--- src/rtl/io_pkg.sv ---
// Shared definitions for the user input handshake: FSM state encoding and
// default sizing constants.
package io_pkg;

  typedef enum logic [1:0] {
    IDLE    = 2'd0,
    ARMED   = 2'd1,
    ACK     = 2'd2,
    RELEASE = 2'd3
  } port_state_t;

  localparam int DEFAULT_SW_WIDTH        = 18;
  localparam int DEFAULT_DEBOUNCE_CYCLES = 50000;
  localparam int WORD_WIDTH              = 32;

endpackage

--- src/rtl/user_input_port_if.sv ---
// Core-side handshake bundle: the core raises input_flag and receives the
// captured word with a one-cycle input_ready strobe.
interface user_input_port_if;
  import io_pkg::*;

  logic                  input_flag;
  logic [WORD_WIDTH-1:0] user_input;
  logic                  input_ready;
  logic                  waiting;

  modport master (output input_flag, input user_input, input input_ready, input waiting);
  modport slave  (input input_flag, output user_input, output input_ready, output waiting);

endinterface

--- src/rtl/key_debounce.sv ---
// Active-low pushbutton conditioner: 2-flop synchronizer, stability counter and
// a one-cycle strobe on each debounced released->pressed transition.
module key_debounce #(
  parameter int DEBOUNCE_CYCLES = io_pkg::DEFAULT_DEBOUNCE_CYCLES
) (
  input  logic CLK,
  input  logic reset,
  input  logic key_n,
  output logic pressed,
  output logic press_evt
);

  localparam int CW = $clog2(DEBOUNCE_CYCLES + 1);

  logic          sync1_reg;
  logic          sync2_reg;
  logic          level_reg;   // debounced raw level, 1 = released
  logic [CW-1:0] cnt_reg;
  logic          evt_reg;

  always_ff @(posedge CLK or posedge reset) begin
    if (reset) begin
      sync1_reg <= 1'b1;
      sync2_reg <= 1'b1;
      level_reg <= 1'b1;
      cnt_reg   <= '0;
      evt_reg   <= 1'b0;
    end else begin
      sync1_reg <= key_n;
      sync2_reg <= sync1_reg;
      evt_reg   <= 1'b0;
      if (sync2_reg == level_reg) begin
        cnt_reg <= '0;
      end else if (cnt_reg == CW'(DEBOUNCE_CYCLES)) begin
        // Counter never passes DEBOUNCE_CYCLES: the flip clears it.
        level_reg <= sync2_reg;
        cnt_reg   <= '0;
        evt_reg   <= ~sync2_reg;
      end else begin
        cnt_reg <= cnt_reg + CW'(1);
      end
    end
  end

  assign pressed   = ~level_reg;
  assign press_evt = evt_reg;

endmodule

--- src/rtl/user_input_port.sv ---
// Waits for a debounced key press while the core is stalled on an input
// instruction, captures and widens SW, and strobes input_ready for one cycle.
module user_input_port
  import io_pkg::*;
#(
  parameter int DEBOUNCE_CYCLES = DEFAULT_DEBOUNCE_CYCLES,
  parameter int SW_WIDTH        = DEFAULT_SW_WIDTH,
  parameter bit SIGN_EXTEND     = 1'b1
) (
  input  logic                CLK,
  input  logic                reset,
  input  logic                insert,
  input  logic [SW_WIDTH-1:0] SW,
  user_input_port_if.slave    bus
);

  logic                  key_pressed;
  logic                  press_evt;
  logic [WORD_WIDTH-1:0] sw_ext;

  port_state_t           state_reg;
  logic [WORD_WIDTH-1:0] user_input_reg;
  logic                  ready_reg;
  logic                  waiting_reg;

  key_debounce #(
    .DEBOUNCE_CYCLES(DEBOUNCE_CYCLES)
  ) u_debounce (
    .CLK      (CLK),
    .reset    (reset),
    .key_n    (insert),
    .pressed  (key_pressed),
    .press_evt(press_evt)
  );

  generate
    if (SW_WIDTH >= WORD_WIDTH) begin : g_trunc
      assign sw_ext = SW[WORD_WIDTH-1:0];
    end else if (SIGN_EXTEND) begin : g_sext
      assign sw_ext = {{(WORD_WIDTH-SW_WIDTH){SW[SW_WIDTH-1]}}, SW};
    end else begin : g_zext
      assign sw_ext = {{(WORD_WIDTH-SW_WIDTH){1'b0}}, SW};
    end
  endgenerate

  always_ff @(posedge CLK or posedge reset) begin
    if (reset) begin
      state_reg      <= IDLE;
      user_input_reg <= '0;
      ready_reg      <= 1'b0;
      waiting_reg    <= 1'b0;
    end else begin
      ready_reg <= 1'b0;
      case (state_reg)
        IDLE: begin
          if (bus.input_flag) begin
            if (key_pressed) begin
              state_reg <= RELEASE;
            end else begin
              state_reg   <= ARMED;
              waiting_reg <= 1'b1;
            end
          end
        end
        RELEASE: begin
          // A key still down from an earlier press must be let go first.
          if (!key_pressed) begin
            if (bus.input_flag) begin
              state_reg   <= ARMED;
              waiting_reg <= 1'b1;
            end else begin
              state_reg <= IDLE;
            end
          end
        end
        ARMED: begin
          // A dropped request wins over a coincident press.
          if (!bus.input_flag) begin
            state_reg   <= IDLE;
            waiting_reg <= 1'b0;
          end else if (press_evt) begin
            state_reg      <= ACK;
            user_input_reg <= sw_ext;
            ready_reg      <= 1'b1;
            waiting_reg    <= 1'b0;
          end
        end
        ACK: begin
          state_reg <= key_pressed ? RELEASE : IDLE;
        end
        default: begin
          state_reg   <= IDLE;
          waiting_reg <= 1'b0;
        end
      endcase
    end
  end

  assign bus.user_input  = user_input_reg;
  assign bus.input_ready = ready_reg;
  assign bus.waiting     = waiting_reg;

endmodule

--- src/flat_wrapper.sv ---
// flat-port wrapper written by rule: the top's interface ports become plain ports
module user_input_port_flat import io_pkg::*;
#(
  parameter int DEBOUNCE_CYCLES = DEFAULT_DEBOUNCE_CYCLES,
  parameter int SW_WIDTH        = DEFAULT_SW_WIDTH,
  parameter bit SIGN_EXTEND     = 1'b1
)
  (CLK, reset, insert, SW, bus_input_flag, bus_user_input, bus_input_ready, bus_waiting);
  user_input_port_if bus_i ();
  input  logic CLK;
  input  logic reset;
  input  logic insert;
  input  logic [SW_WIDTH-1:0] SW;
  input wire logic [$bits(bus_i.input_flag)-1:0] bus_input_flag;
  output wire logic [$bits(bus_i.user_input)-1:0] bus_user_input;
  output wire logic [$bits(bus_i.input_ready)-1:0] bus_input_ready;
  output wire logic [$bits(bus_i.waiting)-1:0] bus_waiting;
  assign bus_i.input_flag = bus_input_flag;
  assign bus_user_input = bus_i.user_input;
  assign bus_input_ready = bus_i.input_ready;
  assign bus_waiting = bus_i.waiting;
  user_input_port #(.DEBOUNCE_CYCLES(DEBOUNCE_CYCLES), .SW_WIDTH(SW_WIDTH), .SIGN_EXTEND(SIGN_EXTEND)) u_core (.CLK(CLK), .reset(reset), .insert(insert), .SW(SW), .bus(bus_i));
endmodule
--- config.mk ---
export PLATFORM = ihp-sg13g2
export DESIGN_NAME = user_input_port_flat
export DESIGN_NICKNAME = d
export VERILOG_FILES = /design/src/rtl/io_pkg.sv /design/src/rtl/user_input_port_if.sv /design/src/rtl/key_debounce.sv /design/src/rtl/user_input_port.sv /design/src/flat_wrapper.sv
export SDC_FILE = /design/constraint.sdc
export NUM_CORES = 1
export LEC_CHECK = 0
export BUFFER_PORTS_ARGS = -buffer_cell sg13g2_buf_2
export CORE_ASPECT_RATIO = 1.5
export CORE_MARGIN = 30
export CORE_UTILIZATION = 50
export CTS_BUF_LIST = sg13g2_buf_16
export DETAILED_ROUTE_END_ITERATION = 12
export HOLD_SLACK_MARGIN = 0.06
export PLACE_DENSITY = 0.78
export SETUP_SLACK_MARGIN = 0.4
export SYNTH_ARGS = -nofsm -noshare
export SYNTH_HDL_FRONTEND = slang
export SYNTH_SLANG_ARGS = --single-unit
--- constraint.sdc ---
create_clock -name CLK -period 2.55 [get_ports CLK]
set_input_delay 0.1275 -clock CLK [delete_from_list [all_inputs] [get_ports CLK]]
set_output_delay 0.1275 -clock CLK [all_outputs]
set_load 0.01 [all_outputs]
==> run metrics, run 1 <==
Rows=26; dominant synthesized flop cell=dfrbpq_1; multi-input logic area=1174 um2; Overall Global Routing Usage=4.625%; final instance area=4313 um2; placed standard-cell area=3872 um2; fin crit share=47.84%; final WL=6919 um; biggest area consumer among synthesized cells=dfrbpq_1; Data required, critical path=2.59 ns; DRC errors left=0; gpl congestion=0.5913; worst reg2reg path depth=5; Fin. Hold Viols=0; post-synth top area share=59.91%; Remaining Overflow, GRT=0; post-CTS setup buffers=0; Post-DP HPWL=5363 um; initial antenna violation count=0; clk_skew=0.002541 ns; Reg clk slew, reported paths=0.02 ns; post-cts sizing count=0; Area Overhead vs Synth=25.57%; Avg Inst Size Synth=20.20 um2; port bufs=55; Max Cap Viol=0; clk sinks=42; VDD IR-drop max=0.002839 V; wire per inst=29.57 um; FILL cells=312; Critical Path AT=1.26 ns; Final Setup Violations=0; final setup TNS=0 ns; Cell variety after synth=25; clock root buffer=buf_16; post-DR vias/cell=5.650; most frequent cells after synthesis=dfrbpq_1, nor2_1, mux2_1; antenna cells=0; HP Class=primary input to register; Fin Hold WS=0.07529 ns; Final min period=1.220 ns; Tapcells=0; CP endpoint kind=register; cts bufs inserted=9; CTS H-tree depth=3; Crit Path Class=register to register; Clock Tree Buf Depth=2; Max-slew headroom=87.63%; worst slew pin tran=0.3102 ns; CP Launch Type=register; Leakage Power=0.1747 uW; Mapped Area=3435 um2; First-pass DRT Iterations=4; # hold bufs at CTS=0; syn nets=192; max-fanout violation count=0; total I/O pin count=56; outcome=finished clean; RSZ-0062 raised after global routing=no; die area=20,620 um2; Cell Pwr Density=398.6 nW/um2; Initial Utilization=52.01%; fraction of layout cells with a size suffix above 1=28.21%; max-slew violations=0; Worst Path Max Fanout=8; register area share after synthesis=59.91%; Vias=1,322; flops & latches, synth=42; Chip Width=127.7 um; TritonCTS clock tree=built; Gate Count Post-Synth=170; global-route wire length before repair=10,110 um; largest net degree at the start of global routing=9; max FFs per register=18; Die Y=161.5 um; sequential cell area=2058 um2; hold path cells=2; placeable core region=6604 um2; Yosys warnings=1; vias in the first global route=1,397; largest cells by area after synthesis=dfrbpq_1, mux2_1, xnor2_1; Max Clock Freq=0.8197 GHz; 1st-iter DRT viols=75; ANT nets after route=0; count leader, synth=dfrbpq_1; Final nets=252; clock latency on the worst-skew pair=0.16 ns
path summary, 6_finish.rpt:
| kind | from | end | slack, ns |
|---|---|---|---|
| max | u_core.u_debounce.cnt_reg[0] | u_core.u_debounce.cnt_reg[14] | 1.33 |
| min | insert | u_core.u_debounce.sync1_reg | 0.08 |
| max reg2reg | u_core.u_debounce.cnt_reg[0] | u_core.u_debounce.cnt_reg[14] | 1.33 |
| min reg2reg | u_core.u_debounce.sync1_reg | u_core.u_debounce.sync2_reg | 0.19 |
| max in group asynchronous | reset | u_core.bus.input_ready | 1.79 |
| min in group asynchronous | reset | u_core.bus.user_input[13] | 0.24 |
stage by stage:
stage	setup WS [ns]	util (%)	cells	power, uW
6_report	1.330	65.30	234	1719
5_1_grt	1.243	65.30	234	1759
4_1_cts	1.342	65.30	234	1729
3_5_place_dp	1.347	58.63	219	998.1
3_3_place_gp	1.380	58.63	219	995.4
2_1_floorplan	1.483	-	170	959.2
placed cells by master, fill, tap and decap left out, types with 5 or more instances in the layout:
master / count
dfrbpq_1: 42
xnor2_1: 14
mux2_1: 19
buf_1: 12
nand4_1: 5
buf_2: 55
nor2_1: 24
nor3_1: 7
buf_16: 9
inv_1: 16
routing by layer:
layer | vias to the layer above | track usage [%] | wire (um)
Metal2 | 596 | 11.92 | 3771
Metal1 | 720 | - | -
Metal4 | 0 | 0 | 13
Metal3 | 6 | 7.076 | 3133
Metal5 | - | 0 | 0
cell families (layout without fill, tap and decap cells):
| kind of cell | Yosys count | count (layout) | share of synthesized area (%) |
|---|---|---|---|
| AOI/OAI and AO/OA | 7 | 7 | 2.006 |
| xor gates and xnor gates | 16 | 16 | 6.762 |
| buffers and inverters | 28 | 92 | 5.917 |
| DFF | 42 | 42 | 59.91 |
| muxes | 19 | 19 | 10.04 |
| and+or+nand+nor | 58 | 58 | 15.37 |
area by class of cell:
| cell class | count | area share [%] |
|---|---|---|
| Clock buffer | 9 | 9.466 |
| Timing Repair Buffer | 67 | 13.59 |
| Sequential cell | 42 | 47.71 |
| Inverter | 10 | 1.262 |
| Clock inverter | 6 | 0.7573 |
| Multi-Input combinational cell | 100 | 27.22 |
where the power goes:
part / internal [uW] / switching [uW]
clock network: 519 / 208
registers: 912 / 8.98
logic: 33.9 / 37.0
total: 1460 / 254
critical path, stage by stage, from the launching register on:
cell	delay [ns]
dfrbpq_1	0.23
nand4_1	0.30
buf_1	0.22
nor4_2	0.18
xnor2_1	0.12
nor2_1	0.05
Power figures use the tool's default switching activity.
==> inputs of run 2 (changes only) <==
- CORE_UTILIZATION: 50 -> 47
- PLACE_DENSITY: 0.78 -> 0.77
- clock period: 2.55 -> 1 ns (I/O delays scaled with it)
==> run metrics, run 2 (synthesis results as in run 1) <==
Cell Pwr Density=835.5 nW/um2 (+110%); Final Setup Violations=0 (unchanged); port bufs=55 (unchanged); max-slew violations=0 (unchanged); total I/O pin count=56 (unchanged); Max Clock Freq=1.031 GHz (+26%); Hold EP=u_core.bus.user_input[3]; Max Cap Viol=0 (unchanged); Clock Tree Buf Depth=2 (unchanged); Worst Path Buf+Inv=0 (-1); RSZ-0062 raised after global routing=yes; DRC errors left=0 (unchanged); Overall Global Routing Usage=5.136% (+0.51 points); clk sinks=42 (unchanged); worst slew pin tran=0.2314 ns (-0.07878 ns); Fin. Hold Viols=0 (unchanged); CP top delay family=simple AND/OR/NAND/NOR gates; fraction of layout cells with a size suffix above 1=49.46% (+21 points); flop-to-flop setup slack=0.03 ns (-1.30 ns); clock root buffer=buf_16; CTS H-tree depth=3 (unchanged); Crit Path Class=register to register; HP Class=primary input to register; leading cell type in the layout, fill and taps excluded=buf_2; CP Launch Type=register; Fin Hold WS=0.07841 ns (+0.003123 ns); die area=21,380 um2 (+3.7%); Leakage Power=0.1690 uW (-3.3%); Metal4 routed WL=268 um (+2000%); VDD IR-drop max=0.01615 V (+470%); hold path cells=2 (unchanged); final setup TNS=0 ns (unchanged); WL Metal3=2954 um (-5.7%); gpl congestion=0.5624 (-4.9%); cts bufs inserted=9 (unchanged); critical-path cell list=nand2b_1 > nor4_2 > nand4_1 > mux2_1; Post-DP HPWL=5328 um (-0.64%); Critical Path AT=1.02 ns (-0.24 ns); CP endpoint kind=register; worst reg2reg path depth=4 (-1); max FFs per register=18 (unchanged); Worst Path Max Fanout=4 (-4); Chip Width=129.8 um (+1.7%); Vias=1,596 (+21%); antenna cells=0 (unchanged); First-pass DRT Iterations=4 (unchanged); post-DR vias/cell=5.762 (+2.0%); Initial Utilization=48.69% (-3.3 points); FF-to-FF End=u_core.u_debounce.level_reg; Die Y=164.7 um (+2.0%); DRT Metal2 WL=5604 um (+49%); clock latency on the worst-skew pair=0.16 ns (about the same); fin crit share=97.01% (+49 points); initial antenna violation count=0 (unchanged); most frequent cells in the layout=buf_2, buf_1, dfrbpq_1; global-route wire length before repair=11,550 um (+14%); 1st-iter DRT viols=117 (+56%); Tapcells=0 (unchanged); Reg clk slew, reported paths=0.02 ns (about the same); largest net degree at the start of global routing=9 (unchanged); Remaining Overflow, GRT=0 (unchanged); TritonCTS clock tree=built; hold_sp=SW[3]; outcome=finished clean; Critical-path top delay cell=nand4_1; Data required, critical path=1.05 ns (-1.54 ns); Area Overhead vs Synth=58.21%; Max-slew headroom=90.77% (+3.1 points); CP peak stage delay=0.21 ns (-0.09 ns); RR Startpoint=u_core.u_debounce.cnt_reg[7]; final WL=8827 um (+28%); max-fanout violation count=0 (unchanged); placeable core region=7054 um2 (+6.8%); Rows=27 (+3.8%); vias in the first global route=1,531 (+9.6%); Final min period=0.9701 ns (-0.2498 ns); clk_skew=0.002525 ns (-0.00001587 ns); Final nets=294 (+17%); FILL cells=237 (-24%); ANT nets after route=0 (unchanged); wire per inst=31.87 um (+7.8%)
-- run 2: cell count changes in the layout (fill, tap and decap cells not counted), sizes merged --
cell         previous run  this run
buf                    76       117
dlygate4sd3             0         1
inv                    16        17
-- run 2: routing by layer --
layer / track usage [%] / up-vias / share of wire (%)
Metal3: 6.497 / 45 / 33
Metal2: 15.30 / 742 / 63
Metal5: 0 / - / 0
Metal4: 0 / 0 / 3.0
Metal1: - / 809 / -
-- run 2: metrics by stage --
step	util [%]	cell area, um2	power (uW)	std cells	setup WS, ns
after floorplan	-	3516	2450	170	0.08491
after CTS	72.02	5080	4506	264	0.08770
after global placement	57.00	4021	2548	228	0.06747
final	77.03	5434	4540	277	0.02986
after global routing	77.03	5434	4654	277	0.01649
after detailed placement	57.00	4021	2554	228	0.05403
-- run 2: power by group --
group          internal [uW]  switching, uW  total (uW)
Combinational            184            130         314
Sequential              2330           23.6        2360
Clock                   1330            543        1870
-- run 2: worst max path at each step --
| stage | start | endpoint | slack, ns | cells after the start |
|---|---|---|---|---|
| global route | u_core.u_debounce.cnt_reg[7] | u_core.u_debounce.level_reg | 0.02 | 4 |
| global placement | u_core.u_debounce.cnt_reg[1] | u_core.u_debounce.cnt_reg[6] | 0.07 | 6 |
| detailed placement | u_core.u_debounce.cnt_reg[1] | u_core.u_debounce.cnt_reg[15] | 0.05 | 5 |
| floorplan | u_core.u_debounce.cnt_reg[1] | u_core.u_debounce.cnt_reg[12] | 0.08 | 5 |
| finish | u_core.u_debounce.cnt_reg[7] | u_core.u_debounce.level_reg | 0.03 | 4 |
| CTS | u_core.u_debounce.cnt_reg[7] | u_core.u_debounce.level_reg | 0.09 | 4 |
-- run 2: what timing repair did --
action,in CTS,in global routing
setup buffers,19,13
pin swaps,25,17
endpoints found under the setup margin,50,54
resized for setup,56,26
endpoints found under the hold margin,1,0
hold buffers,1,0
-- run 2: area by class of cell --
type / count / area (um2) / share of cell area, %
inverter: 10 / 61.69 / 1.135
timing repair buffer: 109 / 1531 / 28.18
multi-input combinational: 100 / 1306 / 24.04
clock buffer: 9 / 408.2 / 7.513
sequential: 42 / 2088 / 38.43
clock inverter: 7 / 38.10 / 0.7012
-- run 2: worst reg2reg max path: cells and delay by family, from the launching register on --
family	cells	stage delay, ns
muxes	1	0.18
and+or+nand+nor	3	0.48
DFF	1	0.19
==> inputs of run 3 (changes only) <==
- CORE_MARGIN: 30 -> 35
==> run metrics, run 3 (synthesis results as in run 1) <==
CP Launch Type=register; Critical Path AT=0.98 ns (-0.04 ns); VDD IR-drop max=0.02374 V (+47%); RSZ-0062 raised after global routing=yes; most frequent cells in the layout=buf_2, dfrbpq_1, buf_1; TritonCTS clock tree=built; CTS H-tree depth=3 (unchanged); multi-input logic area=1272 um2 (-2.6%); Cell Pwr Density=860.6 nW/um2 (+3.0%); sequential cell area=2085 um2 (-0.17%); Area Overhead vs Synth=52.40%; HP Class=primary input to register; antenna cells=0 (unchanged); Fin. Hold Viols=0 (unchanged); Remaining Overflow, GRT=0 (unchanged); port bufs=55 (unchanged); cts bufs inserted=9 (unchanged); Vias=1,534 (-3.9%); Max Clock Freq=1.063 GHz (+3.1%); Final nets=290 (-1.4%); Critical-path top delay cell=dfrbpq_2; leading cell type in the layout, fill and taps excluded=buf_2; fraction of layout cells with a size suffix above 1=44.32% (-5.1 points); Layout Cells excl Fill=273 (-1.4%); final WL=8453 um (-4.2%); initial antenna violation count=0 (unchanged); die area=24,420 um2 (+14%); wire per inst=30.96 um (-2.8%); CP endpoint kind=register; Die Y=174.7 um (+6.1%); max-slew violations=0 (unchanged); Fin Hold WS=0.07861 ns (+0.0001973 ns); Initial Utilization=50.21% (+1.5 points); global-route wire length before repair=10,880 um (-5.8%); placeable core region=6840 um2 (-3.0%); max FFs per register=18 (unchanged); Data required, critical path=1.04 ns (about the same); clock root buffer=buf_16; max-fanout violation count=0 (unchanged); Clock Tree Buf Depth=2 (unchanged); First-pass DRT Iterations=4 (unchanged); Rows=26 (-3.7%); Chip Width=139.8 um (+7.7%); vias in the first global route=1,448 (-5.4%); critical-path cell list=nand4_1 > buf_4 > buf_1 > nor4_2 > xnor2_1 > nor2_1; largest net degree at the start of global routing=9 (unchanged); clock latency on the worst-skew pair=0.16 ns (about the same); Leakage Power=0.1600 uW (-5.3%); total I/O pin count=56 (unchanged); Tapcells=0 (unchanged); 1st-iter DRT viols=95 (-19%); ANT nets after route=0 (unchanged); Max-slew headroom=90.54% (-0.24 points); Final Setup Violations=0 (unchanged); Crit Path Class=register to register; worst slew pin tran=0.2373 ns (+0.005952 ns); post-DR vias/cell=5.619 (-2.5%); cell count after placement=226 (-0.88%); DRC errors left=0 (unchanged); Max Cap Viol=0 (unchanged); CP peak stage delay=0.19 ns (-0.02 ns); clk_skew=0.001612 ns (-0.0009135 ns); Worst Path Max Fanout=6 (+2); final setup TNS=0 ns (unchanged); placed standard-cell area=4001 um2 (-0.50%); Final min period=0.9407 ns (-0.02939 ns); FILL cells=251 (+5.9%); fin crit share=94.07% (-2.9 points); gpl congestion=0.5155 (-8.3%); Pwr Total=4505 uW (-0.78%); final instance area=5235 um2 (-3.7%); Reg clk slew, reported paths=0.02 ns (about the same); Overall Global Routing Usage=4.203% (-0.93 points); clk sinks=42 (unchanged); Post-DP HPWL=5605 um (+5.2%); outcome=finished clean
==> run 3: cell count changes in the layout (fill, tap and decap cells not counted), sizes merged <==
cell,previous run,this run
buf,117,113
==> run 3: worst paths after layout <==
path,end,startpoint,cells past startpoint,slack [ns]
hold / removal,u_core.bus.user_input[16],SW[16],2,0.08
hold reg to reg,u_core.u_debounce.sync2_reg,u_core.u_debounce.sync1_reg,0,0.19
min in group asynchronous,u_core.bus.user_input[13],reset,2,0.13
setup reg to reg,u_core.u_debounce.cnt_reg[14],u_core.u_debounce.cnt_reg[3],6,0.06
max in group asynchronous,u_core.u_debounce.cnt_reg[1],reset,3,0.57
setup / recovery,u_core.u_debounce.cnt_reg[14],u_core.u_debounce.cnt_reg[3],6,0.06
==> run 3: per-stage QoR <==
| step | utilization, % | setup slack, ns |
|---|---|---|
| 3_5_place_dp | 58.49 | 0.01874 |
| 5_1_grt | 76.53 | -0.005483 |
| 3_3_place_gp | 58.49 | 0.04543 |
| 2_1_floorplan | - | 0.08491 |
| 6_report | 76.53 | 0.05925 |
| 4_1_cts | 70.24 | 0.08032 |
==> run 3: metal layers <==
metal | vias up | wire length (um) | track usage, %
Metal5 | - | 7 | 0
Metal2 | 697 | 5748 | 12.76
Metal1 | 793 | - | -
Metal3 | 42 | 2484 | 4.871
Metal4 | 2 | 212 | 0
==> run 3: report_power, final <==
group | internal, uW | switching, uW | total (uW)
registers | 2330 | 24.2 | 2360
logic | 154 | 116 | 270
clock network | 1330 | 552 | 1880
==> run 3: cell type report <==
class	count	area share (%)
Clock buffer	9	7.799
Clock inverter	7	0.7279
Inverter	10	1.144
Multi-Input combinational cell	100	24.30
Sequential cell	42	39.83
Timing Repair Buffer	105	26.20
==> run 3: worst max-delay path: cells and delay by family (launching register included) <==
kind	cells	cell delay (ns)
simple gates	3	0.31
buf+inv	2	0.20
xor+xnor	1	0.12
flops	1	0.19
==> run 3: what timing repair did <==
item / CTS / global route
pin swaps: 15 / 20
resized for setup: 37 / 27
endpoints found under the hold margin: 1 / 0
hold buffers: 1 / 0
setup buffers: 19 / 11
setup endpoints to repair: 53 / 54
